===== src/rtl/seg_pkg.sv =====
// Shared definitions for 7-segment display blocks: segment patterns, bit order
// and scan FSM state encoding.
package seg_pkg;

  // Patterns are {a,b,c,d,e,f,g}; the segment bus appends dp below g.
  localparam int SEG_A_BIT  = 7;
  localparam int SEG_G_BIT  = 1;
  localparam int SEG_DP_BIT = 0;

  localparam logic [6:0] SEG_0     = 7'b1111110;
  localparam logic [6:0] SEG_1     = 7'b0110000;
  localparam logic [6:0] SEG_2     = 7'b1101101;
  localparam logic [6:0] SEG_3     = 7'b1111001;
  localparam logic [6:0] SEG_4     = 7'b0110011;
  localparam logic [6:0] SEG_5     = 7'b1011011;
  localparam logic [6:0] SEG_6     = 7'b1011111;
  localparam logic [6:0] SEG_7     = 7'b1110000;
  localparam logic [6:0] SEG_8     = 7'b1111111;
  localparam logic [6:0] SEG_9     = 7'b1111011;
  localparam logic [6:0] SEG_BLANK = 7'b0000000;

  typedef enum logic [1:0] {
    IDLE  = 2'd0,
    SHOW  = 2'd1,
    BLANK = 2'd2
  } scan_state_t;

endpackage


===== src/rtl/seg_scan_ctrl_if.sv =====
// Digit write port of the scan controller.
// Handshake: wr_en is a one-cycle strobe qualifying wr_addr/wr_data/wr_dp;
// every strobe is accepted on the same rising edge, there is no ready.
interface seg_scan_ctrl_if;
  logic       wr_en;
  logic [2:0] wr_addr;
  logic [3:0] wr_data;
  logic       wr_dp;

  modport master (output wr_en, output wr_addr, output wr_data, output wr_dp);
  modport slave  (input  wr_en, input  wr_addr, input  wr_data, input  wr_dp);
endinterface


===== src/rtl/seg_decoder.sv =====
// BCD to 7-segment pattern {a..g}; codes 10-15 give a blank digit.
module seg_decoder
  import seg_pkg::*;
(
  input  logic [3:0] bcd,
  output logic [6:0] pattern
);

  always_comb begin
    case (bcd)
      4'd0:    pattern = SEG_0;
      4'd1:    pattern = SEG_1;
      4'd2:    pattern = SEG_2;
      4'd3:    pattern = SEG_3;
      4'd4:    pattern = SEG_4;
      4'd5:    pattern = SEG_5;
      4'd6:    pattern = SEG_6;
      4'd7:    pattern = SEG_7;
      4'd8:    pattern = SEG_8;
      4'd9:    pattern = SEG_9;
      default: pattern = SEG_BLANK;
    endcase
  end

endmodule


===== src/rtl/seg_scan_ctrl.sv =====
// Time-multiplexed scan controller for a common-cathode 7-segment display:
// digit register file, IDLE/SHOW/BLANK scan FSM and registered seg/com drive.
module seg_scan_ctrl
  import seg_pkg::*;
#(
  parameter int NUM_DIGITS = 8,
  parameter int SCAN_DIV   = 10000,
  parameter int BLANK_CYC  = 16
) (
  input  logic                  clk,
  input  logic                  rst,
  input  logic                  enable,
  input  logic                  lz_suppress,
  seg_scan_ctrl_if.slave        wr,
  output logic [7:0]            seg,
  output logic [NUM_DIGITS-1:0] com,
  output logic [2:0]            scan_idx,
  output scan_state_t           dbg_state
);

  localparam int CNT_MAX = (SCAN_DIV > BLANK_CYC) ? SCAN_DIV : BLANK_CYC;
  localparam int CNT_W   = (CNT_MAX > 2) ? $clog2(CNT_MAX) : 1;
  localparam logic [CNT_W-1:0] SHOW_LAST  = CNT_W'(SCAN_DIV - 1);
  localparam logic [CNT_W-1:0] BLANK_LAST = CNT_W'(BLANK_CYC - 1);
  localparam logic [2:0]       LAST_IDX   = 3'(NUM_DIGITS - 1);
  localparam logic [3:0]       NUM_DIG4   = 4'(NUM_DIGITS);

  scan_state_t      state_q, state_d;
  logic [CNT_W-1:0] cnt_q, cnt_d;
  logic [2:0]       idx_q, idx_d;
  logic             en_q;

  // Full 8-entry file; entries at or above NUM_DIGITS are never written and stay 0.
  logic [3:0]       digit_q [8];
  logic [7:0]       dp_q;

  logic [6:0]            pattern;
  logic [3:0]            cur_digit;
  logic                  upper_zero;
  logic                  lz_blank;
  logic [7:0]            seg_d;
  logic [NUM_DIGITS-1:0] com_d;

  // State register; en_q delays scan start by one edge after enable rises.
  always_ff @(posedge clk) begin
    if (!rst) begin
      state_q <= IDLE;
      cnt_q   <= '0;
      idx_q   <= '0;
      en_q    <= 1'b0;
    end else begin
      state_q <= state_d;
      cnt_q   <= cnt_d;
      idx_q   <= idx_d;
      en_q    <= enable;
    end
  end

  always_comb begin
    state_d = state_q;
    cnt_d   = cnt_q;
    idx_d   = idx_q;
    if (!enable) begin
      state_d = IDLE;
      cnt_d   = '0;
      idx_d   = '0;
    end else begin
      case (state_q)
        IDLE: begin
          cnt_d = '0;
          idx_d = '0;
          if (en_q) state_d = SHOW;
        end
        SHOW: begin
          if (cnt_q == SHOW_LAST) begin
            cnt_d   = '0;
            state_d = BLANK;
          end else begin
            cnt_d = cnt_q + CNT_W'(1);
          end
        end
        BLANK: begin
          if (cnt_q == BLANK_LAST) begin
            cnt_d   = '0;
            state_d = SHOW;
            idx_d   = (idx_q == LAST_IDX) ? 3'd0 : idx_q + 3'd1;
          end else begin
            cnt_d = cnt_q + CNT_W'(1);
          end
        end
        default: begin
          state_d = IDLE;
          cnt_d   = '0;
          idx_d   = '0;
        end
      endcase
    end
  end

  always_ff @(posedge clk) begin
    if (!rst) begin
      for (int i = 0; i < 8; i++) digit_q[i] <= 4'd0;
      dp_q <= '0;
    end else if (wr.wr_en && ({1'b0, wr.wr_addr} < NUM_DIG4)) begin
      digit_q[wr.wr_addr] <= wr.wr_data;
      dp_q[wr.wr_addr]    <= wr.wr_dp;
    end
  end

  assign cur_digit = digit_q[idx_q];

  seg_decoder u_decoder (
    .bcd     (cur_digit),
    .pattern (pattern)
  );

  // A zero is leading only if every more significant digit is also zero.
  always_comb begin
    upper_zero = 1'b1;
    for (int i = 0; i < 8; i++) begin
      if ((3'(i) > idx_q) && (digit_q[i] != 4'd0)) upper_zero = 1'b0;
    end
  end

  assign lz_blank = lz_suppress && (idx_q != 3'd0) && (cur_digit == 4'd0) && upper_zero;

  always_comb begin
    seg_d = 8'h00;
    com_d = '1;
    if (state_q == SHOW) begin
      com_d = ~(NUM_DIGITS'(1) << idx_q);
      seg_d = {(lz_blank ? SEG_BLANK : pattern), dp_q[idx_q]};
    end
  end

  always_ff @(posedge clk) begin
    if (!rst) begin
      seg <= 8'h00;
      com <= '1;
    end else begin
      seg <= seg_d;
      com <= com_d;
    end
  end

  assign scan_idx  = idx_q;
  assign dbg_state = state_q;

endmodule


===== src/flat_wrapper.sv =====
// flat-port wrapper written by rule: the top's interface ports become plain ports
module seg_scan_ctrl_flat import seg_pkg::*;
#(
  parameter int NUM_DIGITS = 8,
  parameter int SCAN_DIV   = 10000,
  parameter int BLANK_CYC  = 16
)
  (clk, rst, enable, lz_suppress, seg, com, scan_idx, dbg_state, wr_wr_en, wr_wr_addr, wr_wr_data, wr_wr_dp);
  seg_scan_ctrl_if wr_i ();
  input  logic clk;
  input  logic rst;
  input  logic enable;
  input  logic lz_suppress;
  output logic [7:0] seg;
  output logic [NUM_DIGITS-1:0] com;
  output logic [2:0] scan_idx;
  output scan_state_t dbg_state;
  input wire logic [$bits(wr_i.wr_en)-1:0] wr_wr_en;
  input wire logic [$bits(wr_i.wr_addr)-1:0] wr_wr_addr;
  input wire logic [$bits(wr_i.wr_data)-1:0] wr_wr_data;
  input wire logic [$bits(wr_i.wr_dp)-1:0] wr_wr_dp;
  assign wr_i.wr_en = wr_wr_en;
  assign wr_i.wr_addr = wr_wr_addr;
  assign wr_i.wr_data = wr_wr_data;
  assign wr_i.wr_dp = wr_wr_dp;
  seg_scan_ctrl #(.NUM_DIGITS(NUM_DIGITS), .SCAN_DIV(SCAN_DIV), .BLANK_CYC(BLANK_CYC)) u_core (.clk(clk), .rst(rst), .enable(enable), .lz_suppress(lz_suppress), .wr(wr_i), .seg(seg), .com(com), .scan_idx(scan_idx), .dbg_state(dbg_state));
endmodule

===== config.mk =====
export PLATFORM = ihp-sg13g2
export DESIGN_NAME = seg_scan_ctrl_flat
export DESIGN_NICKNAME = d
export VERILOG_FILES = /design/src/rtl/seg_pkg.sv /design/src/rtl/seg_scan_ctrl_if.sv /design/src/rtl/seg_decoder.sv /design/src/rtl/seg_scan_ctrl.sv /design/src/flat_wrapper.sv
export SDC_FILE = /design/constraint.sdc
export NUM_CORES = 1
export LEC_CHECK = 0
export BUFFER_PORTS_ARGS = -buffer_cell sg13g2_buf_2
export CAP_MARGIN = 20
export CORE_MARGIN = 25
export CORE_UTILIZATION = 40
export CTS_BUF_LIST = sg13g2_buf_2
export DETAILED_ROUTE_END_ITERATION = 12
export SLEW_MARGIN = 20
export SYNTH_ARGS = -nofsm -noshare
export SYNTH_HDL_FRONTEND = slang
export SYNTH_SLANG_ARGS = --single-unit

===== constraint.sdc =====
create_clock -name clk -period 2 [get_ports clk]
set_input_delay 0.2 -clock clk [delete_from_list [all_inputs] [get_ports clk]]
set_output_delay 0.2 -clock clk [all_outputs]
set_load 0.005 [all_outputs]

==> impl_metrics.env, run 1 <==
export IMPL_status="complete, but fails checks"
export IMPL_violations="fanout limit"
export IMPL_post_cts_resized=0
export IMPL_cts_htree_levels=4
export IMPL_cp_start_kind="register"
export IMPL_setup_violations=0
export IMPL_p_seq_share_pct=77.8
export IMPL_ant_nets=0
export IMPL_crit_chain="mux4_1 -> mux2_1 -> or3_1 -> nor4_2 -> nor4_1"
export IMPL_hold_start="rst"
export IMPL_rows=34
export IMPL_p_switching_uw=400
export IMPL_hold_end="u_core.seg[0]"
export IMPL_final_cell_mix="dfrbpq_1, tiehi, buf_2, and2_1, mux2_1"
export IMPL_timing_rr_end="u_core.seg[4]"
export IMPL_tightest_slew_ps=607
export IMPL_routed_via_density=5.59
export IMPL_r2r_slack_ps=410
export IMPL_netSwitchingFraction_pct=14.6
export IMPL_r2r_cells=5
export IMPL_synth_cells=358
export IMPL_fin_ws_ps=414
export IMPL_clock_power_share_pct=17.7
export IMPL_synth_top_area_share_pct=54.1
export IMPL_max_freq_mhz=630
export IMPL_vdd_ir_drop_worst_v=0.00186
export IMPL_drtIter0Drc=81
export IMPL_grt_pass1_vias=2947
export IMPL_synthFlopType="dfrbpq_1"
export IMPL_cts_made_buffers=17
export IMPL_synth_seq_cells=79
export IMPL_gp_congestion=0.496
export IMPL_cp_top_family="simple AND/OR/NAND/NOR gates"
export IMPL_cts_tree="done"
export IMPL_io_pin_count=34
export IMPL_max_stage_delay_ps=410
export IMPL_synth_area_um2=7150
export IMPL_antenna_found_initial=0
export IMPL_cts_buffer_depth=2
export IMPL_syn_to_final_growth_pct=13.0
export IMPL_synth_area_leaders="dfrbpq_1, mux2_1, and2_1"
export IMPL_drv_slew=0
export IMPL_core_area_um2=17100
export IMPL_drv_fanout=1
export IMPL_root_buffer="buf_2"
export IMPL_ys_warn_count=1
export IMPL_final_nets=496
export IMPL_dp_hpwl_mm=9.18
export IMPL_cp_depth=5
export IMPL_hold_viol_final=0
export IMPL_grt_pass1_wl_mm=18.5
export IMPL_layout_drive_gt1_share_pct=10.6
export IMPL_fin_skew_ps=5.76
export IMPL_routedWlPerCell_um=24.3
export IMPL_combPwrFrac_pct=4.5
export IMPL_clk_latency_ps=320
export IMPL_dieArea_um2=33700
export IMPL_relSlewSlack_pct=75.8
export IMPL_overflow=0
export IMPL_crit_fanout=8
export IMPL_die_h_um=184
export IMPL_cts_num_sinks=79
export IMPL_start_util_pct=41.8
export IMPL_portBuffers=33
export IMPL_max_cap_violations=0
export IMPL_cts_hold_buf=0
export IMPL_tns_ps=0
export IMPL_power_internal_uw=2340
export IMPL_avgSynthCellArea_um2=20.0
export IMPL_min_path_type="in -> reg"
export IMPL_crit_type="reg -> reg"
export IMPL_finalCritPeriodShare_pct=79.3
export IMPL_p_leak_uw=0.589
export IMPL_yosysUniqueCellTypes=30
export IMPL_firstDrtPassIters=4
export IMPL_path_clk_slew_ps=60
export IMPL_holdPathStages=3
export IMPL_p_per_area_nw_per_um2=340
export IMPL_taps=0
export IMPL_synth_seq_area_share_pct=54.1
export IMPL_post_place_ws_ps=434
export IMPL_post_cts_setup_buffers=0
export IMPL_worstSetupEndpointType="register"
export IMPL_synth_largest_area_cell="dfrbpq_1"
export IMPL_final_min_clock_period_ps=1590
export IMPL_cp_slowest_cell="dfrbpq_1"
export IMPL_die_w_um=184
export IMPL_vias=2692
export IMPL_worstPathArrival_ps=1790
export IMPL_cp_required_ps=2200
export IMPL_grt_usage_pct=4.90
export IMPL_rsz0062_at_grt="false"
export IMPL_grt_max_degree=17
export IMPL_drc=0
export IMPL_diodes=0
export IMPL_routed_wl_mm=11.7
export IMPL_cp_buffers_inverters=0
==> routing by layer <==
| metal | wire, um | track usage, % |
|---|---|---|
| Metal4 | 143 | 0 |
| Metal5 | 0 | 0 |
| Metal2 | 6080 | 11.9 |
| Metal3 | 5500 | 8.11 |
==> through the flow <==
stage          utilization (%)  cell area (um2)  hold WS (ps)  cells  total power, uW
2_1_floorplan                -             7710           281    436             2250
3_3_place_gp              46.3             7920           303    464             2290
3_5_place_dp              46.3             7920           312    464             2290
4_1_cts                   47.3             8080          58.3    482             2760
5_1_grt                   47.3             8080          28.1    482             2830
6_report                  47.3             8080          70.6    482             2750
==> worst min-delay path, cell delays in order <==
cell,delay (ps)
buf_2,70
nand2_1,60
a21oi_1,40
==> power by group through the flow <==
stage | logic, uW | registers [uW] | clock network, uW
floorplan | 84.7 | 2170 | 0
global placement | 118 | 2170 | 0
detailed placement | 121 | 2170 | 0
CTS | 121 | 2130 | 509
global route | 139 | 2130 | 563
finish | 123 | 2140 | 487
==> cells in the mapped netlist (3+ instances only) <==
cell type	number
nand3_1	7
inv_1	13
or2_1	4
nor3_1	12
nand4_1	3
mux4_1	10
and2_1	44
or4_1	5
buf_2	3
xnor2_1	5
buf_1	14
nand2b_1	5
nand2_1	25
a21oi_1	19
mux2_1	44
o21ai_1	5
dfrbpq_1	79
and3_1	3
xor2_1	10
nor2b_1	4
nor4_1	8
nor2_1	25
==> layout make-up <==
cell class | count | area, um2
fill | 1015 | 9010
timing repair buffer | 48 | 408
inverter | 13 | 70.8
clock buffer | 17 | 154
tie | 79 | 573
clock inverter | 1 | 5.44
sequential | 79 | 3870
multi-input combinational | 245 | 3000
==> worst max-delay path by stage <==
stage / slack [ps] / endpoint / start
after global placement: 470 / u_core.seg[4] / register
after global routing: 320 / u_core.seg[4] / register
after CTS: 430 / u_core.seg[4] / register
after detailed placement: 430 / u_core.seg[4] / register
after floorplan: 700 / u_core.seg[4] / register
final: 410 / u_core.seg[4] / register
==> sequential cells by signal (all words and copies together) (netlist names), named ones only <==
name              count
u_core.seg            8
u_core.dp_q           8
u_core.com            8
u_core.en_q           1
u_core.digit_q       32
u_core.scan_idx       3
u_core.dbg_state      2
u_core.cnt_q         14
==> logic make-up (layout without fill, tap and decap cells) <==
group	Yosys count	after routing	synth area share (%)
buf+inv	33	79	3.83
compound gates	27	27	3.55
xor+xnor	15	15	3.05
simple gates	149	149	18.8
other cells	1	79	0.102
mux	54	54	16.5
flops	79	79	54.1
(Power assumes the default switching activity.)
==> run 2, diff against run 1 <==
Clock period 2 ns to 1.27 ns, I/O delays scaled along.
==> run 2 against run 1 <==
Effect of this change: the run still ends with fanout limit unresolved; first-iteration DRC count grew 54%; cell count grew 6.8%; clock power up 60%; sequential power is 57% higher; register-to-register slack got worse by 410 ps; cell area increased by 6.6%; fmax is 25% higher; global-route usage is 0.24 points higher; worst setup slack worse by 410 ps; highest routed layer unchanged.
==> impl_metrics.env, run 2 (same netlist as run 1, synthesis figures left out) <==
export IMPL_netSwitchingFraction_pct=14.9
export IMPL_max_freq_mhz=788
export IMPL_crit_chain="buf_8 -> mux4_1 -> mux2_1 -> buf_8 -> buf_8 -> a21oi_1 -> or2_1 -> a221oi_1"
export IMPL_core_area_um2=17100
export IMPL_overflow=0
export IMPL_cp_slowest_cell="dfrbpq_2"
export IMPL_final_nets=529
export IMPL_multi_input_area_um2=3090
export IMPL_drv_fanout=1
export IMPL_drv_slew=0
export IMPL_crit_fanout=7
export IMPL_max_cap_violations=0
export IMPL_firstDrtPassIters=4
export IMPL_status="complete, but fails checks"
export IMPL_hold_viol_final=0
export IMPL_grt_usage_pct=5.14
export IMPL_drtIter0Drc=125
export IMPL_min_path_type="in -> reg"
export IMPL_drc=0
export IMPL_combPwrFrac_pct=4.9
export IMPL_clock_power_share_pct=17.9
export IMPL_die_h_um=184
export IMPL_layout_drive_gt1_share_pct=15.3
export IMPL_grt_max_degree=17
export IMPL_crit_type="reg -> reg"
export IMPL_violations="fanout limit"
export IMPL_vias=2844
export IMPL_routedWlPerCell_um=24.2
export IMPL_syn_to_final_growth_pct=20.4
export IMPL_finalNonFillerCells=515
export IMPL_p_switching_uw=647
export IMPL_cts_num_sinks=79
export IMPL_cts_tree="done"
export IMPL_root_buffer="buf_2"
export IMPL_wl_metal3_mm=5.89
export IMPL_tightest_slew_ps=363
export IMPL_setup_violations=0
export IMPL_drt_metal2_wl_mm=6.37
export IMPL_p_leak_uw=0.565
export IMPL_routed_wl_mm=12.4
export IMPL_hold_start="wr_wr_dp"
export IMPL_dr_wl_metal4_um=180
export IMPL_ant_nets=0
export IMPL_grt_pass1_vias=3079
export IMPL_vdd_ir_drop_worst_v=0.00331
export IMPL_path_clk_slew_ps=70
export IMPL_top_register="u_core.digit_q"
export IMPL_cp_start_kind="register"
export IMPL_fill_cells=988
export IMPL_relSlewSlack_pct=85.5
export IMPL_cp_required_ps=1440
export IMPL_final_cell_mix="tiehi, dfrbpq_1, buf_2, and2_1, mux2_1"
export IMPL_power_internal_uw=3710
export IMPL_fin_skew_ps=10.9
export IMPL_placed_cells=486
export IMPL_worstSetupEndpointType="register"
export IMPL_dp_hpwl_mm=9.41
export IMPL_fin_util_pct=50.4
export IMPL_design_power_total_uw=4360
export IMPL_p_seq_share_pct=77.2
export IMPL_cp_top_family="multiplexers"
export IMPL_rsz0062_at_grt="true"
export IMPL_cts_made_buffers=17
export IMPL_seq_area_um2=3880
export IMPL_taps=0
export IMPL_start_util_pct=41.8
export IMPL_worstPathArrival_ps=1440
export IMPL_rows=34
export IMPL_cts_buffer_depth=2
export IMPL_io_pin_count=34
export IMPL_max_stage_delay_ps=200
export IMPL_p_per_area_nw_per_um2=506
export IMPL_cp_buffers_inverters=3
export IMPL_diodes=0
export IMPL_die_w_um=184
export IMPL_cts_htree_levels=4
export IMPL_gp_congestion=0.518
export IMPL_clk_latency_ps=330
export IMPL_routed_via_density=5.52
export IMPL_dieArea_um2=33700
export IMPL_final_min_clock_period_ps=1270
export IMPL_largest_reg_flops=32
export IMPL_reg_largest_list="u_core.digit_q (32), u_core.cnt_q (14)"
export IMPL_grt_pass1_wl_mm=19.5
export IMPL_layout_commonest_cell="tiehi"
export IMPL_finalCritPeriodShare_pct=100
export IMPL_antenna_found_initial=0
export IMPL_portBuffers=33
export IMPL_crit_top_cell="buf_8"
export IMPL_tns_ps=0
## run 2: cell types whose count changed in the layout (fill, tap and decap cells not counted), moves of 3 or more
| cell | before | now |
|---|---|---|
| buf_1 | 15 | 34 |
| buf_2 | 50 | 54 |
| buf_8 | 0 | 4 |
| dfrbpq_1 | 79 | 76 |
| dfrbpq_2 | 0 | 3 |
| nor3_1 | 12 | 9 |
| nor3_2 | 0 | 3 |
| nor4_1 | 8 | 3 |
| nor4_2 | 1 | 6 |
## run 2: metal layers
metal / vias to the layer above / GRT usage, % / share of wire (%)
Metal5: - / 0 / 0
Metal3: 36 / 8.87 / 47
Metal2: 1268 / 12.0 / 51
Metal4: 0 / 0 / 1.4
Metal1: 1540 / - / -
## run 2: final timing paths
path	depth (start not counted)	slack, ps	to
setup / recovery	8	0.2	u_core.seg[7]
hold / removal	3	130	u_core.dp_q[2]
setup reg to reg	8	0.2	u_core.seg[7]
hold reg to reg	2	350	u_core.cnt_q[3]
## run 2: area by class of cell
type | instances | share of cell area, %
Inverter | 13 | 0.969
Clock inverter | 1 | 0.0632
Clock buffer | 17 | 1.79
Sequential cell | 79 | 45.0
Timing Repair Buffer | 81 | 9.63
Tie cell | 79 | 6.66
Multi-Input combinational cell | 245 | 35.9
## run 2: metrics by stage
step / instance area, um2 / hold WS, ps / worst slack [ps]
finish: 8610 / 128 / 0.231
global placement: 8110 / 333 / 31.8
global route: 8610 / 81.1 / -59.3
detailed placement: 8110 / 328 / -2.62
CTS: 8370 / 112 / 1.75
floorplan: 7710 / 281 / 5.88
## run 2: what timing repair did
action,CTS,global route
resized for setup,11,20
setup buffers,3,6
pin swaps,1,10
hold buffers,2,0
endpoints found under the hold margin,4,0
setup endpoints to repair,5,17
## run 2: worst reg2reg max path: cells and delay by family (launching register included)
family | cells | stage delay, ps
AOI/OAI and AO/OA | 2 | 210
buffers and inverters | 3 | 260
DFF | 1 | 200
muxes | 2 | 330
and+or+nand+nor | 1 | 110
## run 2: power by group through the flow
stage | registers [uW] | logic, uW | clock network, uW
floorplan | 3420 | 133 | 0
global placement | 3420 | 192 | 0
detailed placement | 3420 | 194 | 0
CTS | 3360 | 202 | 824
global route | 3350 | 242 | 920
finish | 3360 | 214 | 778
==> run 3, diff against run 2 <==
==> constraint.sdc (replaced) <==
create_clock -name clk -period 1.27 [get_ports clk]
set_input_delay 0.254 -clock clk [delete_from_list [all_inputs] [get_ports clk]]
set_output_delay 0.254 -clock clk [all_outputs]
set_load 0.005 [all_outputs]
==> run 3 against run 2 <==
Effect of this change: the flow finishes with violations (fanout limit, setup timing); hold slack got worse by 1.4 ps; global-route usage barely moved; first-iteration DRC count rose by 19%; worst setup slack got worse by 39 ps; power fell by 0.19%; non-clock buffer count fell by 3; sequential share of layout area rose by 0.76 points; routed wire length fell by 2.0%; flip-flop and latch count did not move; combinational power fell by 4%; clock power barely moved; critical path type unchanged.
==> impl_metrics.env, run 3 (same netlist as run 1, synthesis figures left out) <==
export IMPL_p_per_area_nw_per_um2=514
export IMPL_top_layer="Metal4"
export IMPL_cts_num_sinks=79
export IMPL_layout_drive_gt1_share_pct=14.3
export IMPL_start_util_pct=41.8
export IMPL_grt_usage_pct=5.09
export IMPL_cp_start_kind="register"
export IMPL_relSlewSlack_pct=85.8
export IMPL_antenna_found_initial=0
export IMPL_dieArea_um2=33700
export IMPL_core_area_um2=17100
export IMPL_combPwrFrac_pct=4.7
export IMPL_worstPathArrival_ps=1510
export IMPL_hold_viol_final=0
export IMPL_p_seq_share_pct=77.3
export IMPL_vias=2797
export IMPL_firstDrtPassIters=4
export IMPL_wl_metal3_mm=5.94
export IMPL_rows=34
export IMPL_cts_buffer_depth=2
export IMPL_overflow=0
export IMPL_post_place_ws_ps=12.5
export IMPL_gp_congestion=0.519
export IMPL_routed_via_density=5.46
export IMPL_cp_required_ps=1470
export IMPL_drv_slew=0
export IMPL_grt_max_degree=17
export IMPL_final_min_clock_period_ps=1310
export IMPL_routed_wl_mm=12.2
export IMPL_tightest_slew_ps=357
export IMPL_diodes=0
export IMPL_p_switching_uw=647
export IMPL_status="complete, but fails checks"
export IMPL_top_register="u_core.digit_q"
export IMPL_fin_skew_ps=12.6
export IMPL_routedWlPerCell_um=23.8
export IMPL_grt_pass1_wl_mm=19.3
export IMPL_path_clk_slew_ps=70
export IMPL_final_cell_mix="tiehi, dfrbpq_1, buf_2, and2_1, mux2_1"
export IMPL_grt_pass1_vias=3051
export IMPL_violations="fanout limit, setup timing"
export IMPL_dp_hpwl_mm=9.29
export IMPL_die_h_um=184
export IMPL_drtIter0Drc=149
export IMPL_io_pin_count=34
export IMPL_netSwitchingFraction_pct=14.9
export IMPL_portBuffers=33
export IMPL_root_buffer="buf_2"
export IMPL_dpl_instance_area_um2=8110
export IMPL_placed_cells=486
export IMPL_drt_metal2_wl_mm=6.16
export IMPL_setup_violations=5
export IMPL_cts_tree="done"
export IMPL_die_w_um=184
export IMPL_rsz0062_at_grt="true"
export IMPL_postLayoutCellArea_um2=8460
export IMPL_fill_cells=1013
export IMPL_cts_htree_levels=4
export IMPL_power_internal_uw=3700
export IMPL_cts_made_buffers=17
export IMPL_final_nets=526
export IMPL_drc=0
export IMPL_clk_latency_ps=320
export IMPL_finalCritPeriodShare_pct=103
export IMPL_seq_area_um2=3870
export IMPL_crit_type="reg -> reg"
export IMPL_reg_largest_list="u_core.digit_q (32), u_core.cnt_q (14)"
export IMPL_taps=0
export IMPL_vdd_ir_drop_worst_v=0.00432
export IMPL_finalNonFillerCells=512
export IMPL_ant_nets=0
export IMPL_cts_hold_buf=0
export IMPL_clock_power_share_pct=17.9
export IMPL_max_freq_mhz=764
export IMPL_fin_ws_ps=-38.7
export IMPL_crit_fanout=8
export IMPL_dr_wl_metal4_um=94
export IMPL_multi_input_area_um2=3050
export IMPL_max_cap_violations=0
export IMPL_layout_commonest_cell="tiehi"
export IMPL_drv_fanout=1
export IMPL_largest_reg_flops=32
export IMPL_worstSetupEndpointType="register"
export IMPL_p_leak_uw=0.568
export IMPL_min_path_type="in -> reg"
export IMPL_syn_to_final_growth_pct=18.4
export IMPL_r2r_slack_ps=-40
==> run 3: area by class of cell <==
class	count	share of cell area, %
Sequential cell	79	45.8
Multi-Input combinational cell	245	36.0
Timing Repair Buffer	78	8.70
Tie cell	79	6.78
Clock buffer	17	1.82
Inverter	13	0.858
Clock inverter	1	0.0643
==> run 3: timing repair <==
| item | CTS | global route |
|---|---|---|
| resized for setup | 2 | 17 |
| pin swaps | 4 | 9 |
| setup buffers | 1 | 7 |
| endpoints found under the setup margin | 3 | 17 |
| hold endpoints to repair | 0 | 0 |
==> run 3: critical path, stage by stage, from the launching register on <==
cell	delay, ps
dfrbpq_2	210
buf_8	100
mux4_1	230
mux2_1	150
or3_1	180
nor4_2	130
buf_2	140
nor4_1	50
==> run 3: through the flow <==
stage	setup TNS [ps]	hold slack (ps)	util, %	total power, uW
2_1_floorplan	0	281	-	3550
4_1_cts	-30.5	115	48.5	4370
5_1_grt	-581	90.3	49.5	4510
3_5_place_dp	0	327	47.5	3620
6_report	-168	126	49.5	4350
3_3_place_gp	0	332	47.5	3620
==> run 3: path summary, 6_finish.rpt <==
| kind | startpoint | endpoint | depth (start not counted) |
|---|---|---|---|
| worst max-delay path | register | u_core.seg[2] | 7 |
| worst min-delay path | enable | u_core.en_q | 3 |
| worst max register to register | register | u_core.seg[2] | 7 |
| worst min register to register | u_core.cnt_q[3] | u_core.cnt_q[3] | 2 |
==> run 3: routing by layer <==
metal / global-route usage (%) / vias up
Metal1: - / 1534
Metal2: 11.5 / 1235
Metal3: 9.08 / 28
Metal4: 0 / 0
Metal5: 0 / -
==> run 3: power groups by stage <==
stage,sequential [uW],combinational [uW],clock [uW]
finish,3360,205,780
global route,3350,232,920
CTS,3360,196,818
detailed placement,3420,195,0
global placement,3420,193,0
floorplan,3420,133,0
